`config.mk`:
```
export PLATFORM = ihp-sg13g2
export DESIGN_NAME = bfp16_align_pipe
export DESIGN_NICKNAME = d
export VERILOG_FILES = /design/src/rtl/bfp16_pkg.sv /design/src/rtl/shf_right_sticky.sv /design/src/rtl/bfp16_align_pipe.sv
export SDC_FILE = /design/constraint.sdc
export NUM_CORES = 1
export LEC_CHECK = 0
export BUFFER_PORTS_ARGS = -buffer_cell sg13g2_buf_2
export CAP_MARGIN = 10
export CORE_MARGIN = 20
export CORE_UTILIZATION = 53
export CTS_CLUSTER_DIAMETER = 120
export DETAILED_ROUTE_END_ITERATION = 10
export GPL_ROUTABILITY_DRIVEN = 0
export PLACE_DENSITY_LB_ADDON = 0.3
export SETUP_SLACK_MARGIN = 0.05
export SLEW_MARGIN = 10
export SYNTH_ARGS = -nofsm -noshare
export SYNTH_HDL_FRONTEND = slang
export SYNTH_SLANG_ARGS = --single-unit
```
`constraint.sdc`:
```
create_clock -name i_clk -period 1.75 [get_ports i_clk]
set_input_delay 0.0875 -clock i_clk [delete_from_list [all_inputs] [get_ports i_clk]]
set_output_delay 0.0875 -clock i_clk [all_outputs]
set_load 0.02 [all_outputs]
```
`src/rtl/bfp16_pkg.sv`:
```
// BFP16 shared types for the adder front end: operand format and alignment stage record.
// Latency: n/a (types and constants only).
// Backpressure: n/a.
package bfp16_pkg;

    localparam int SIZE_EXP = 8;
    localparam int SIZE_MAN = 7;
    localparam int SIZE_GRS = 3;
    localparam int SIZE_EXT = 1 + SIZE_MAN + SIZE_GRS;

    typedef struct packed {
        logic                sign;
        logic [SIZE_EXP-1:0] exp;
        logic [SIZE_MAN-1:0] man;
    } bfp16_t;

    // One record type serves both pipeline registers; after stage 2 man_small
    // holds the aligned value, before it the unshifted extended mantissa.
    typedef struct packed {
        logic                sign;
        logic                eff_sub;
        logic                swap;
        logic [SIZE_EXP-1:0] exp;
        logic [SIZE_EXP-1:0] diff;
        logic [SIZE_EXT-1:0] man_big;
        logic [SIZE_EXT-1:0] man_small;
    } align_stage_t;

endpackage

```
`src/rtl/shf_right_sticky.sv`:
```
// Right shift that ORs every shifted-out bit into the result LSB (sticky), saturating for large shifts.
// Latency: combinational.
// Backpressure: none (pure function).
//
// Ports: i_data   value to shift
//        i_shift  shift amount (unsigned)
//        o_data   shifted value, LSB = shifted LSB | any bit lost
module shf_right_sticky #(
    parameter int SIZE_DATA  = 11,
    parameter int SIZE_SHIFT = 8
) (
    input  logic [SIZE_DATA-1:0]  i_data,
    input  logic [SIZE_SHIFT-1:0] i_shift,
    output logic [SIZE_DATA-1:0]  o_data
);

    logic [SIZE_DATA-1:0] w_mask;
    logic [SIZE_DATA-1:0] w_shifted;
    logic                 w_lost;

    always_comb begin
        w_mask    = '0;
        w_shifted = '0;
        w_lost    = 1'b0;
        o_data    = '0;
        if (32'(i_shift) >= SIZE_DATA) begin
            // Everything falls off the end: only the sticky survives.
            o_data = {{(SIZE_DATA-1){1'b0}}, |i_data};
        end else begin
            w_shifted = i_data >> i_shift;
            // Mask selects exactly the i_shift low bits that are discarded.
            w_mask    = ~({SIZE_DATA{1'b1}} << i_shift);
            w_lost    = |(i_data & w_mask);
            o_data    = {w_shifted[SIZE_DATA-1:1], w_shifted[0] | w_lost};
        end
    end

endmodule

```
`src/rtl/bfp16_align_pipe.sv`:
```
// BFP16 pre-add alignment: order operands by magnitude, right-shift the smaller with guard/round/sticky.
// Latency: 2 cycles accept-to-valid, 1 transaction per cycle.
// Backpressure: valid/ready, o_ready combinational from i_ready (no skid); outputs hold while stalled.
//
// Ports: i_clk/i_rst_n           clock, async active-low reset
//        i_valid/o_ready         operand pair handshake; i_op_sub selects A-B
//        i_data_a/i_data_b       operands {sign, exp, man}
//        o_valid/i_ready         result handshake
//        o_exp/o_sign/o_eff_sub  larger exponent, result sign, effective subtraction
//        o_swap                  B was the larger magnitude
//        o_man_big/o_man_small   {hidden, man, grs}; small is aligned, LSB sticky
module bfp16_align_pipe
    import bfp16_pkg::*;
#(
    parameter int SIZE_EXP = bfp16_pkg::SIZE_EXP,
    parameter int SIZE_MAN = bfp16_pkg::SIZE_MAN,
    parameter int SIZE_GRS = bfp16_pkg::SIZE_GRS
) (
    input  logic                           i_clk,
    input  logic                           i_rst_n,
    input  logic                           i_valid,
    output logic                           o_ready,
    input  logic                           i_op_sub,
    input  logic [SIZE_EXP+SIZE_MAN:0]     i_data_a,
    input  logic [SIZE_EXP+SIZE_MAN:0]     i_data_b,
    output logic                           o_valid,
    input  logic                           i_ready,
    output logic [SIZE_EXP-1:0]            o_exp,
    output logic                           o_sign,
    output logic                           o_eff_sub,
    output logic                           o_swap,
    output logic [SIZE_MAN+SIZE_GRS:0]     o_man_big,
    output logic [SIZE_MAN+SIZE_GRS:0]     o_man_small
);

    localparam int SIZE_DATA = 1 + SIZE_EXP + SIZE_MAN;
    localparam int SIZE_EXT  = 1 + SIZE_MAN + SIZE_GRS;

    bfp16_t              w_a;
    bfp16_t              w_b;
    logic                w_hid_a;
    logic                w_hid_b;
    logic [SIZE_MAN-1:0] w_man_a;
    logic [SIZE_MAN-1:0] w_man_b;
    logic [SIZE_EXT-1:0] w_ext_a;
    logic [SIZE_EXT-1:0] w_ext_b;
    logic                w_swap;
    logic                w_adv1;
    logic                w_adv2;
    logic [SIZE_EXT-1:0] w_small_sh;
    align_stage_t        w_s1_next;
    align_stage_t        w_s2_next;

    align_stage_t        r_s1;
    align_stage_t        r_s2;
    logic                r_s1_valid;
    logic                r_s2_valid;

    // ---------------- operand decode ----------------
    assign w_a     = i_data_a;
    assign w_b     = i_data_b;
    assign w_hid_a = |w_a.exp;
    assign w_hid_b = |w_b.exp;
    // exp == 0 means zero: flush the mantissa so it cannot win a compare or leak into sticky.
    assign w_man_a = w_hid_a ? w_a.man : '0;
    assign w_man_b = w_hid_b ? w_b.man : '0;
    assign w_ext_a = {w_hid_a, w_man_a, {SIZE_GRS{1'b0}}};
    assign w_ext_b = {w_hid_b, w_man_b, {SIZE_GRS{1'b0}}};
    // Strict compare so equal magnitudes keep A as the big operand.
    assign w_swap  = {w_b.exp, w_man_b} > {w_a.exp, w_man_a};

    always_comb begin
        w_s1_next         = '0;
        w_s1_next.swap    = w_swap;
        w_s1_next.eff_sub = w_a.sign ^ w_b.sign ^ i_op_sub;
        if (w_swap) begin
            // B leads the result, so its sign carries the subtract.
            w_s1_next.sign      = w_b.sign ^ i_op_sub;
            w_s1_next.exp       = w_b.exp;
            w_s1_next.diff      = w_b.exp - w_a.exp;
            w_s1_next.man_big   = w_ext_b;
            w_s1_next.man_small = w_ext_a;
        end else begin
            w_s1_next.sign      = w_a.sign;
            w_s1_next.exp       = w_a.exp;
            w_s1_next.diff      = w_a.exp - w_b.exp;
            w_s1_next.man_big   = w_ext_a;
            w_s1_next.man_small = w_ext_b;
        end
    end

    // ---------------- stage 2 alignment ----------------
    shf_right_sticky #(
        .SIZE_DATA  (SIZE_EXT),
        .SIZE_SHIFT (SIZE_EXP)
    ) u_shf (
        .i_data  (r_s1.man_small),
        .i_shift (r_s1.diff),
        .o_data  (w_small_sh)
    );

    always_comb begin
        w_s2_next           = r_s1;
        w_s2_next.man_small = w_small_sh;
    end

    // ---------------- handshake ----------------
    assign w_adv2  = ~r_s2_valid | i_ready;
    assign w_adv1  = ~r_s1_valid | w_adv2;
    assign o_ready = w_adv1;

    always_ff @(posedge i_clk or negedge i_rst_n) begin
        if (!i_rst_n) begin
            r_s1_valid <= 1'b0;
            r_s1       <= '0;
        end else if (w_adv1) begin
            r_s1_valid <= i_valid;
            if (i_valid) begin
                r_s1 <= w_s1_next;
            end
        end
    end

    always_ff @(posedge i_clk or negedge i_rst_n) begin
        if (!i_rst_n) begin
            r_s2_valid <= 1'b0;
            r_s2       <= '0;
        end else if (w_adv2) begin
            r_s2_valid <= r_s1_valid;
            if (r_s1_valid) begin
                r_s2 <= w_s2_next;
            end
        end
    end

    assign o_valid     = r_s2_valid;
    assign o_exp       = r_s2.exp;
    assign o_sign      = r_s2.sign;
    assign o_eff_sub   = r_s2.eff_sub;
    assign o_swap      = r_s2.swap;
    assign o_man_big   = r_s2.man_big;
    assign o_man_small = r_s2.man_small;

endmodule

```
==> results.md, run 1 <==
* Hold Path Class: primary input to flop
* Worst skew pair latency at 0.33 ns
* Multi-input gate area at 0.00391 mm²
* DRC viols at 0
* CTS tree: built
* Inserted Clock Buffers at 17
* Largest net degree at the start of global routing at 17
* #FFs+latches synth at 67
* Critical-path maximum fanout at 6
* Crit path cell chain: buf_2, or4_1, o21ai_1, nand2b_1, nand3_1, nor4_1, a21oi_1, a22oi_1, buf_2, buf_8, mux2_1, o21ai_1
* Gr busiest metal: Metal2
* Worst slew margin at 82.5%
* Ports at 72
* Via-to-Cell Ratio at 6.22
* Worst R2R Start: r_s1_valid
* Share of cells above drive strength 1 at 15.9%
* RR Endpoint: r_s1[24]
* WHS Endpoint: r_s1_valid
* Failing checks: max-fanout violations
* Site Rows at 31
* Initial antenna violation count at 0
* Total congestion overflow at 0
* Mean area per synthesized cell at 16.0 µm²
* CP top delay family: simple AND/OR/NAND/NOR gates
* Storage element area at 0.00328 mm²
* Critical path buffer and inverter count at 3
* CTS Buffer Depth at 2
* Total power at 4.79 mW
* CP Class: primary input to flop
* Leakage power at 363 nW
* Fin crit share at 89.7%
* Sink Count at 67
* Antenna cells at 0
* Final WS setup at 0.180 ns
* Clock transition at path regs at 0.03 ns
* Final setup fails at 0
* Final setup skew at 0.00722 ns
* Metal4 Resource Use GR at 0.0696%
* Starting DRT DRC Count at 217
* Via Count at 4,120
* Library cells used by synthesis at 33
* Power Dens Cells at 513 mW/mm²
* Synth Instances at 494
* Placed instance count at 624
* Kind of capture point of the worst setup path: flop
* Final Net Count at 688
* Worst vdd ir at 6.48 mV
* Reg2Reg Depth at 7
* # port buffers at 68
* HPWL after DPL at 12,800 µm
* Crit start category: primary input
* Initial Util at 55.4%
* Die Ht at 162 µm
* Slew @ Worst Pin at 0.438 ns
* Router iterations before antenna repair at 5
* Max-fanout violation count at 1
* DIE AREA at 0.0262 mm²
* N_taps at 0
* First-pass GRT wire length at 25,500 µm
* H-tree levels at 4
* Die width at 162 µm
* Area Overhead vs Synth at 18.4%
* Place WS at -0.127 ns
* Metal3 usage at 12.4%
* RSZ-0062 raised after global routing: false
* Hold Violations, Final at 0
* Tmin final at 1.57 ns
* Final core occ at 65.6%
* Yosys warns at 1
* Hold wc startpoint: i_ready
* CTS Root Buffer Type: buf_4
* Cell area after synthesis at 0.00789 mm²
* WP data required at 1.95 ns
* WL final at 16,000 µm
* Non-filler cells, final at 662
* R2R setup slack at 0.38 ns
* Final Max Slew Viols at 0
* Vias in the first global route at 4,062
* CP peak stage delay at 0.29 ns
* Sequential area share after synthesis at 41.6%
* Sum of negative setup slack at 0 ns
* Core Region at 0.0142 mm²
* Data arrival, critical path at 1.77 ns
* Post-route antenna net violation count at 0
* Slowest CP cell: or4_1
* Metal2 Usage GRT at 22.2%
* Max-cap viol count at 0
* Filler cells at 729
* Fmax at 637 MHz
* Worst Hold Depth at 3
* GRT Total Usage at 8.35%
* WL/cell at 24.2 µm
* Status: complete, but fails checks
[cell usage in the layout (no fill, tap or decap), types with 5 or more instances in the layout]
cell and instances:
nor3_1 9, nand4_1 16, a21oi_1 21, buf_8 21
mux2_1 54, o21ai_1 68, nor2_1 23, dfrbpq_1 67
a22oi_1 9, a21o_1 11, xnor2_1 9, buf_2 78
nor4_1 5, nand3b_1 5, or4_1 5, nor2b_1 9
inv_1 27, buf_1 98, nand2_1 70, nand2b_1 9
nand3_1 16
[logic make-up after synthesis]
| group | count (synthesis) | share of synthesized area (%) |
|---|---|---|
| mux | 56 | 12.9 |
| xor+xnor | 11 | 2.02 |
| buf+inv | 62 | 8.77 |
| compound gates | 114 | 14.1 |
| flops | 67 | 41.6 |
| simple gates | 183 | 20.5 |
| other cells | 1 | 0.0920 |
[metrics by stage]
stage | instance area [µm²] | hold slack, ns
after floorplan | 7900 | 0.184
after global placement | 8780 | 0.264
after detailed placement | 8780 | 0.262
after CTS | 9290 | 0.00403
after global routing | 9340 | 0.0185
final | 9340 | 0.0163
[repair_timing]
action,CTS,global route
resized for setup,0,2
setup endpoints to repair,0,1
endpoints found under the hold margin,5,0
hold buffers,3,0
setup buffers,0,5
[registers in the layout (all words and copies together), names as in the netlist]
name,count
r_s1,35
o_man_small,11
o_exp,8
o_man_big,8
o_eff_sub,1
o_sign,1
o_swap,1
o_valid,1
r_s1_valid,1
[report_power, final]
part	internal, mW	switching, mW
Combinational	0.485	0.543
Sequential	2.45	0.138
Clock	0.711	0.466
Total	3.64	1.15
[tightest hold or removal path, stage by stage]
cell	delay, ns
buf_2	0.06
nand3b_1	0.11
nand2b_1	0.06
[layout make-up]
| type | count | area share [%] |
|---|---|---|
| clock buffers | 17 | 4.20 |
| clock inverters | 13 | 0.758 |
| inverters | 14 | 0.816 |
| multi-input cells | 364 | 41.9 |
| flip-flops and latches | 67 | 35.1 |
| tie cells | 3 | 0.233 |
| repair buffers | 184 | 17.0 |
[cell usage after synthesis]
cell / n / area, µm²
inv_1: 14 / 76.2
and2_1: 4 / 36.3
o21ai_1: 68 / 617
buf_1: 27 / 196
or4_1: 5 / 72.6
a21o_1: 11 / 140
tielo: 1 / 7.26
mux2_1: 54 / 980
nand3_1: 16 / 145
nand3b_1: 5 / 63.5
xor2_1: 2 / 29.0
nor4_1: 5 / 54.4
nor3_1: 9 / 81.6
nand2_1: 70 / 508
buf_16: 2 / 90.7
buf_8: 10 / 236
a221oi_1: 4 / 58.1
nor2b_1: 9 / 81.6
nor4_2: 1 / 21.8
nor2_1: 23 / 167
nand4_1: 16 / 174
buf_4: 2 / 29.0
and3_1: 2 / 25.4
buf_2: 7 / 63.5
xnor2_1: 9 / 131
or2_1: 4 / 36.3
nand2b_2: 1 / 14.5
a21oi_1: 22 / 200
a22oi_1: 9 / 97.6
dfrbpq_1: 67 / 3280
nand2b_1: 9 / 81.6
or3_1: 4 / 50.8
mux2_2: 2 / 39.9
[worst max-delay path by stage]
stage | from | to | slack (ns) | cells after the start
final | i_data_b[8] | r_s1[20] | 0.18 | 12
after detailed placement | i_data_b[10] | r_s1[24] | -0.13 | 12
after CTS | i_data_b[10] | r_s1[24] | 0.18 | 12
after global placement | i_data_b[10] | r_s1[24] | -0.01 | 12
after global routing | i_data_b[9] | r_s1[33] | 0.05 | 11
after floorplan | i_data_b[10] | r_s1[33] | 0.06 | 13
[routing by layer]
layer   wire length, µm  part of all wire [%]
Metal5               45                  0.28
Metal4              557                   3.5
Metal3             6520                    41
Metal2             8890                    56
Note: power is estimated with default switching activity, not from simulation.
==> run 2, diff against run 1 <==
Settings changed: PLACE_DENSITY_LB_ADDON 0.3 to 0.1.
==> run 2 against run 1 <==
  * The flow still finishes with violations (max-fanout violations)
  * Final area decreased by 0.60%
  * Combinational power about the same
  * Total power decreased by 0.72%
  * Core utilization decreased by 0.40 points
  * Global-route usage about the same
  * Flip-flop and latch count unchanged
  * Critical path depth increased by 2
  * Fmax increased by 2.5%
  * Die area unchanged
  * Routed wire length decreased by 0.26%
  * Cell count decreased by 0.91%
  * Hold slack got worse by 0.0024 ns
==> results.md, run 2 (synthesized netlist as in run 1, its figures left out) <==
* WP data required at 1.95 ns
* Post-cts resize count at 0
* Total congestion overflow at 0
* Worst R2R Start: r_s1[29]
* Fin crit share at 87.6%
* Share of cells above drive strength 1 at 15.7%
* Most flops, register: r_s1
* DRC viols at 0
* Worst skew pair latency at 0.33 ns
* HPWL after DPL at 12,900 µm
* Final Max Slew Viols at 0
* Worst Hold Depth at 3
* Final setup fails at 0
* Initial antenna violation count at 0
* CTS Buffer Depth at 2
* Final Net Count at 682
* Data arrival, critical path at 1.73 ns
* Die width at 162 µm
* Router iterations before antenna repair at 4
* Status: complete, but fails checks
* Logic gate share of total power at 21.3%
* Critical path buffer and inverter count at 5
* Max-cap viol count at 0
* Place WS at -0.131 ns
* Vias in the first global route at 4,090
* # port buffers at 68
* Psw at 1.12 mW
* Sw Ratio at 23.5%
* Kind of capture point of the worst setup path: flop
* Critical-path maximum fanout at 7
* RR Endpoint: o_man_small[2]
* Worst slew margin at 81.3%
* Final setup skew at 0.00666 ns
* Leakage power at 362 nW
* Initial Util at 55.4%
* Max reg flops at 35
* Hold wc startpoint: i_ready
* Die Ht at 162 µm
* Ports at 72
* Sequential share of power at 54.3%
* Reg2Reg Depth at 6
* Max-fanout violation count at 1
* RSZ-0062 raised after global routing: false
* Most frequent cells in the layout: 93 x buf_1, 73 x buf_2, 70 x nand2_1
* Hold Path Class: primary input to flop
* Int Pwr at 3.64 mW
* Site Rows at 31
* CP peak stage delay at 0.28 ns
* N_taps at 0
* Hold Violations, Final at 0
* CTS tree: built
* First-pass GRT wire length at 25,200 µm
* Tmin final at 1.53 ns
* R2R setup slack at 0.39 ns
* WL final at 16,000 µm
* CP Class: primary input to flop
* Crit start category: primary input
* Commonest non-fill, non-tap cell in the layout: buf_1
* DIE AREA at 0.0262 mm²
* Antenna cells at 0
* WL/cell at 24.3 µm
* GRT Total Usage at 8.35%
* Slew @ Worst Pin at 0.468 ns
* Hold_ws at 0.0139 ns
* Core Region at 0.0142 mm²
* Sink Count at 67
* Final WS setup at 0.218 ns
* H-tree levels at 4
* Slowest CP cell: or4_1
* Post-route antenna net violation count at 0
* Power Dens Cells at 512 mW/mm²
* Worst vdd ir at 9.01 mV
* Via-to-Cell Ratio at 6.23
* Failing checks: max-fanout violations
* Starting DRT DRC Count at 255
* Inserted Clock Buffers at 17
* Clock transition at path regs at 0.03 ns
* CTS Root Buffer Type: buf_4
* CP top delay family: compound AO/OA/AOI/OAI gates
* WHS Endpoint: o_valid
* Largest net degree at the start of global routing at 17
* Via Count at 4,089
* Fmax at 653 MHz
* Total power at 4.76 mW
* Clock power share at 24.4%
* Crit path cell chain: buf_2, or4_1, buf_2, o21ai_1, a22oi_1, buf_1, nand3_1, nand2_1, a21oi_1, a22oi_1, buf_4, buf_8, mux2_1, o21ai_1
* Area Overhead vs Synth at 17.7%
-- run 2: routing by layer --
| layer | wire length, µm | vias to the layer above | part of all wire (%) | track usage [%] |
|---|---|---|---|---|
| Metal1 | - | 2093 | - | - |
| Metal2 | 8450 | 1869 | 53 | 21.6 |
| Metal5 | 0 | - | 0 | 0 |
| Metal3 | 6850 | 127 | 43 | 12.6 |
| Metal4 | 664 | 0 | 4.2 | 0.278 |
-- run 2: power by group through the flow --
stage / clock [mW] / sequential [mW] / combinational, mW
floorplan: 0 / 2.63 / 0.650
global placement: 0 / 2.60 / 0.996
detailed placement: 0 / 2.60 / 1.01
CTS: 1.18 / 2.59 / 1.02
global route: 1.24 / 2.61 / 1.11
finish: 1.16 / 2.58 / 1.01
-- run 2: tightest hold or removal path: cells and delay by family --
family | cells | cell delay, ns
and+or+nand+nor | 2 | 0.16
buffers and inverters | 1 | 0.06
-- run 2: worst max-delay path by stage --
stage / end / slack [ns] / cells after the start / start
floorplan: r_s1[33] / 0.06 / 13 / i_data_b[10]
detailed placement: r_s1[31] / -0.13 / 12 / i_data_b[10]
global placement: r_s1[31] / -0.07 / 12 / i_data_b[10]
finish: r_s1[31] / 0.22 / 14 / i_data_b[9]
global route: r_s1[7] / 0.10 / 12 / i_data_b[10]
CTS: r_s1[31] / 0.18 / 12 / i_data_b[10]
-- run 2: timing repair --
| action | 4_1_cts | 5_1_grt |
|---|---|---|
| endpoints found under the setup margin | 0 | 5 |
| endpoints found under the hold margin | 2 | 0 |
| hold buffers | 3 | 0 |
| setup buffers | 0 | 1 |
-- run 2: area by class of cell --
cell class                 instances  area [µm²]
fill                             744        4950
tie                                3        21.8
clock buffer                      17         392
inverter                          14        76.2
clock inverter                    13        70.8
sequential                        67        3280
multi-input combinational        364        3910
timing repair buffer             178        1530
-- run 2: through the flow --
stage                     utilization (%)  cells  instance area [µm²]  setup TNS [ns]
final                                65.2    656                 9280               0
after floorplan                         -    496                 7900               0
after CTS                            65.2    655                 9280               0
after global placement               61.6    622                 8770          -0.453
after detailed placement             61.6    622                 8770           -2.42
after global routing                 65.2    656                 9280               0
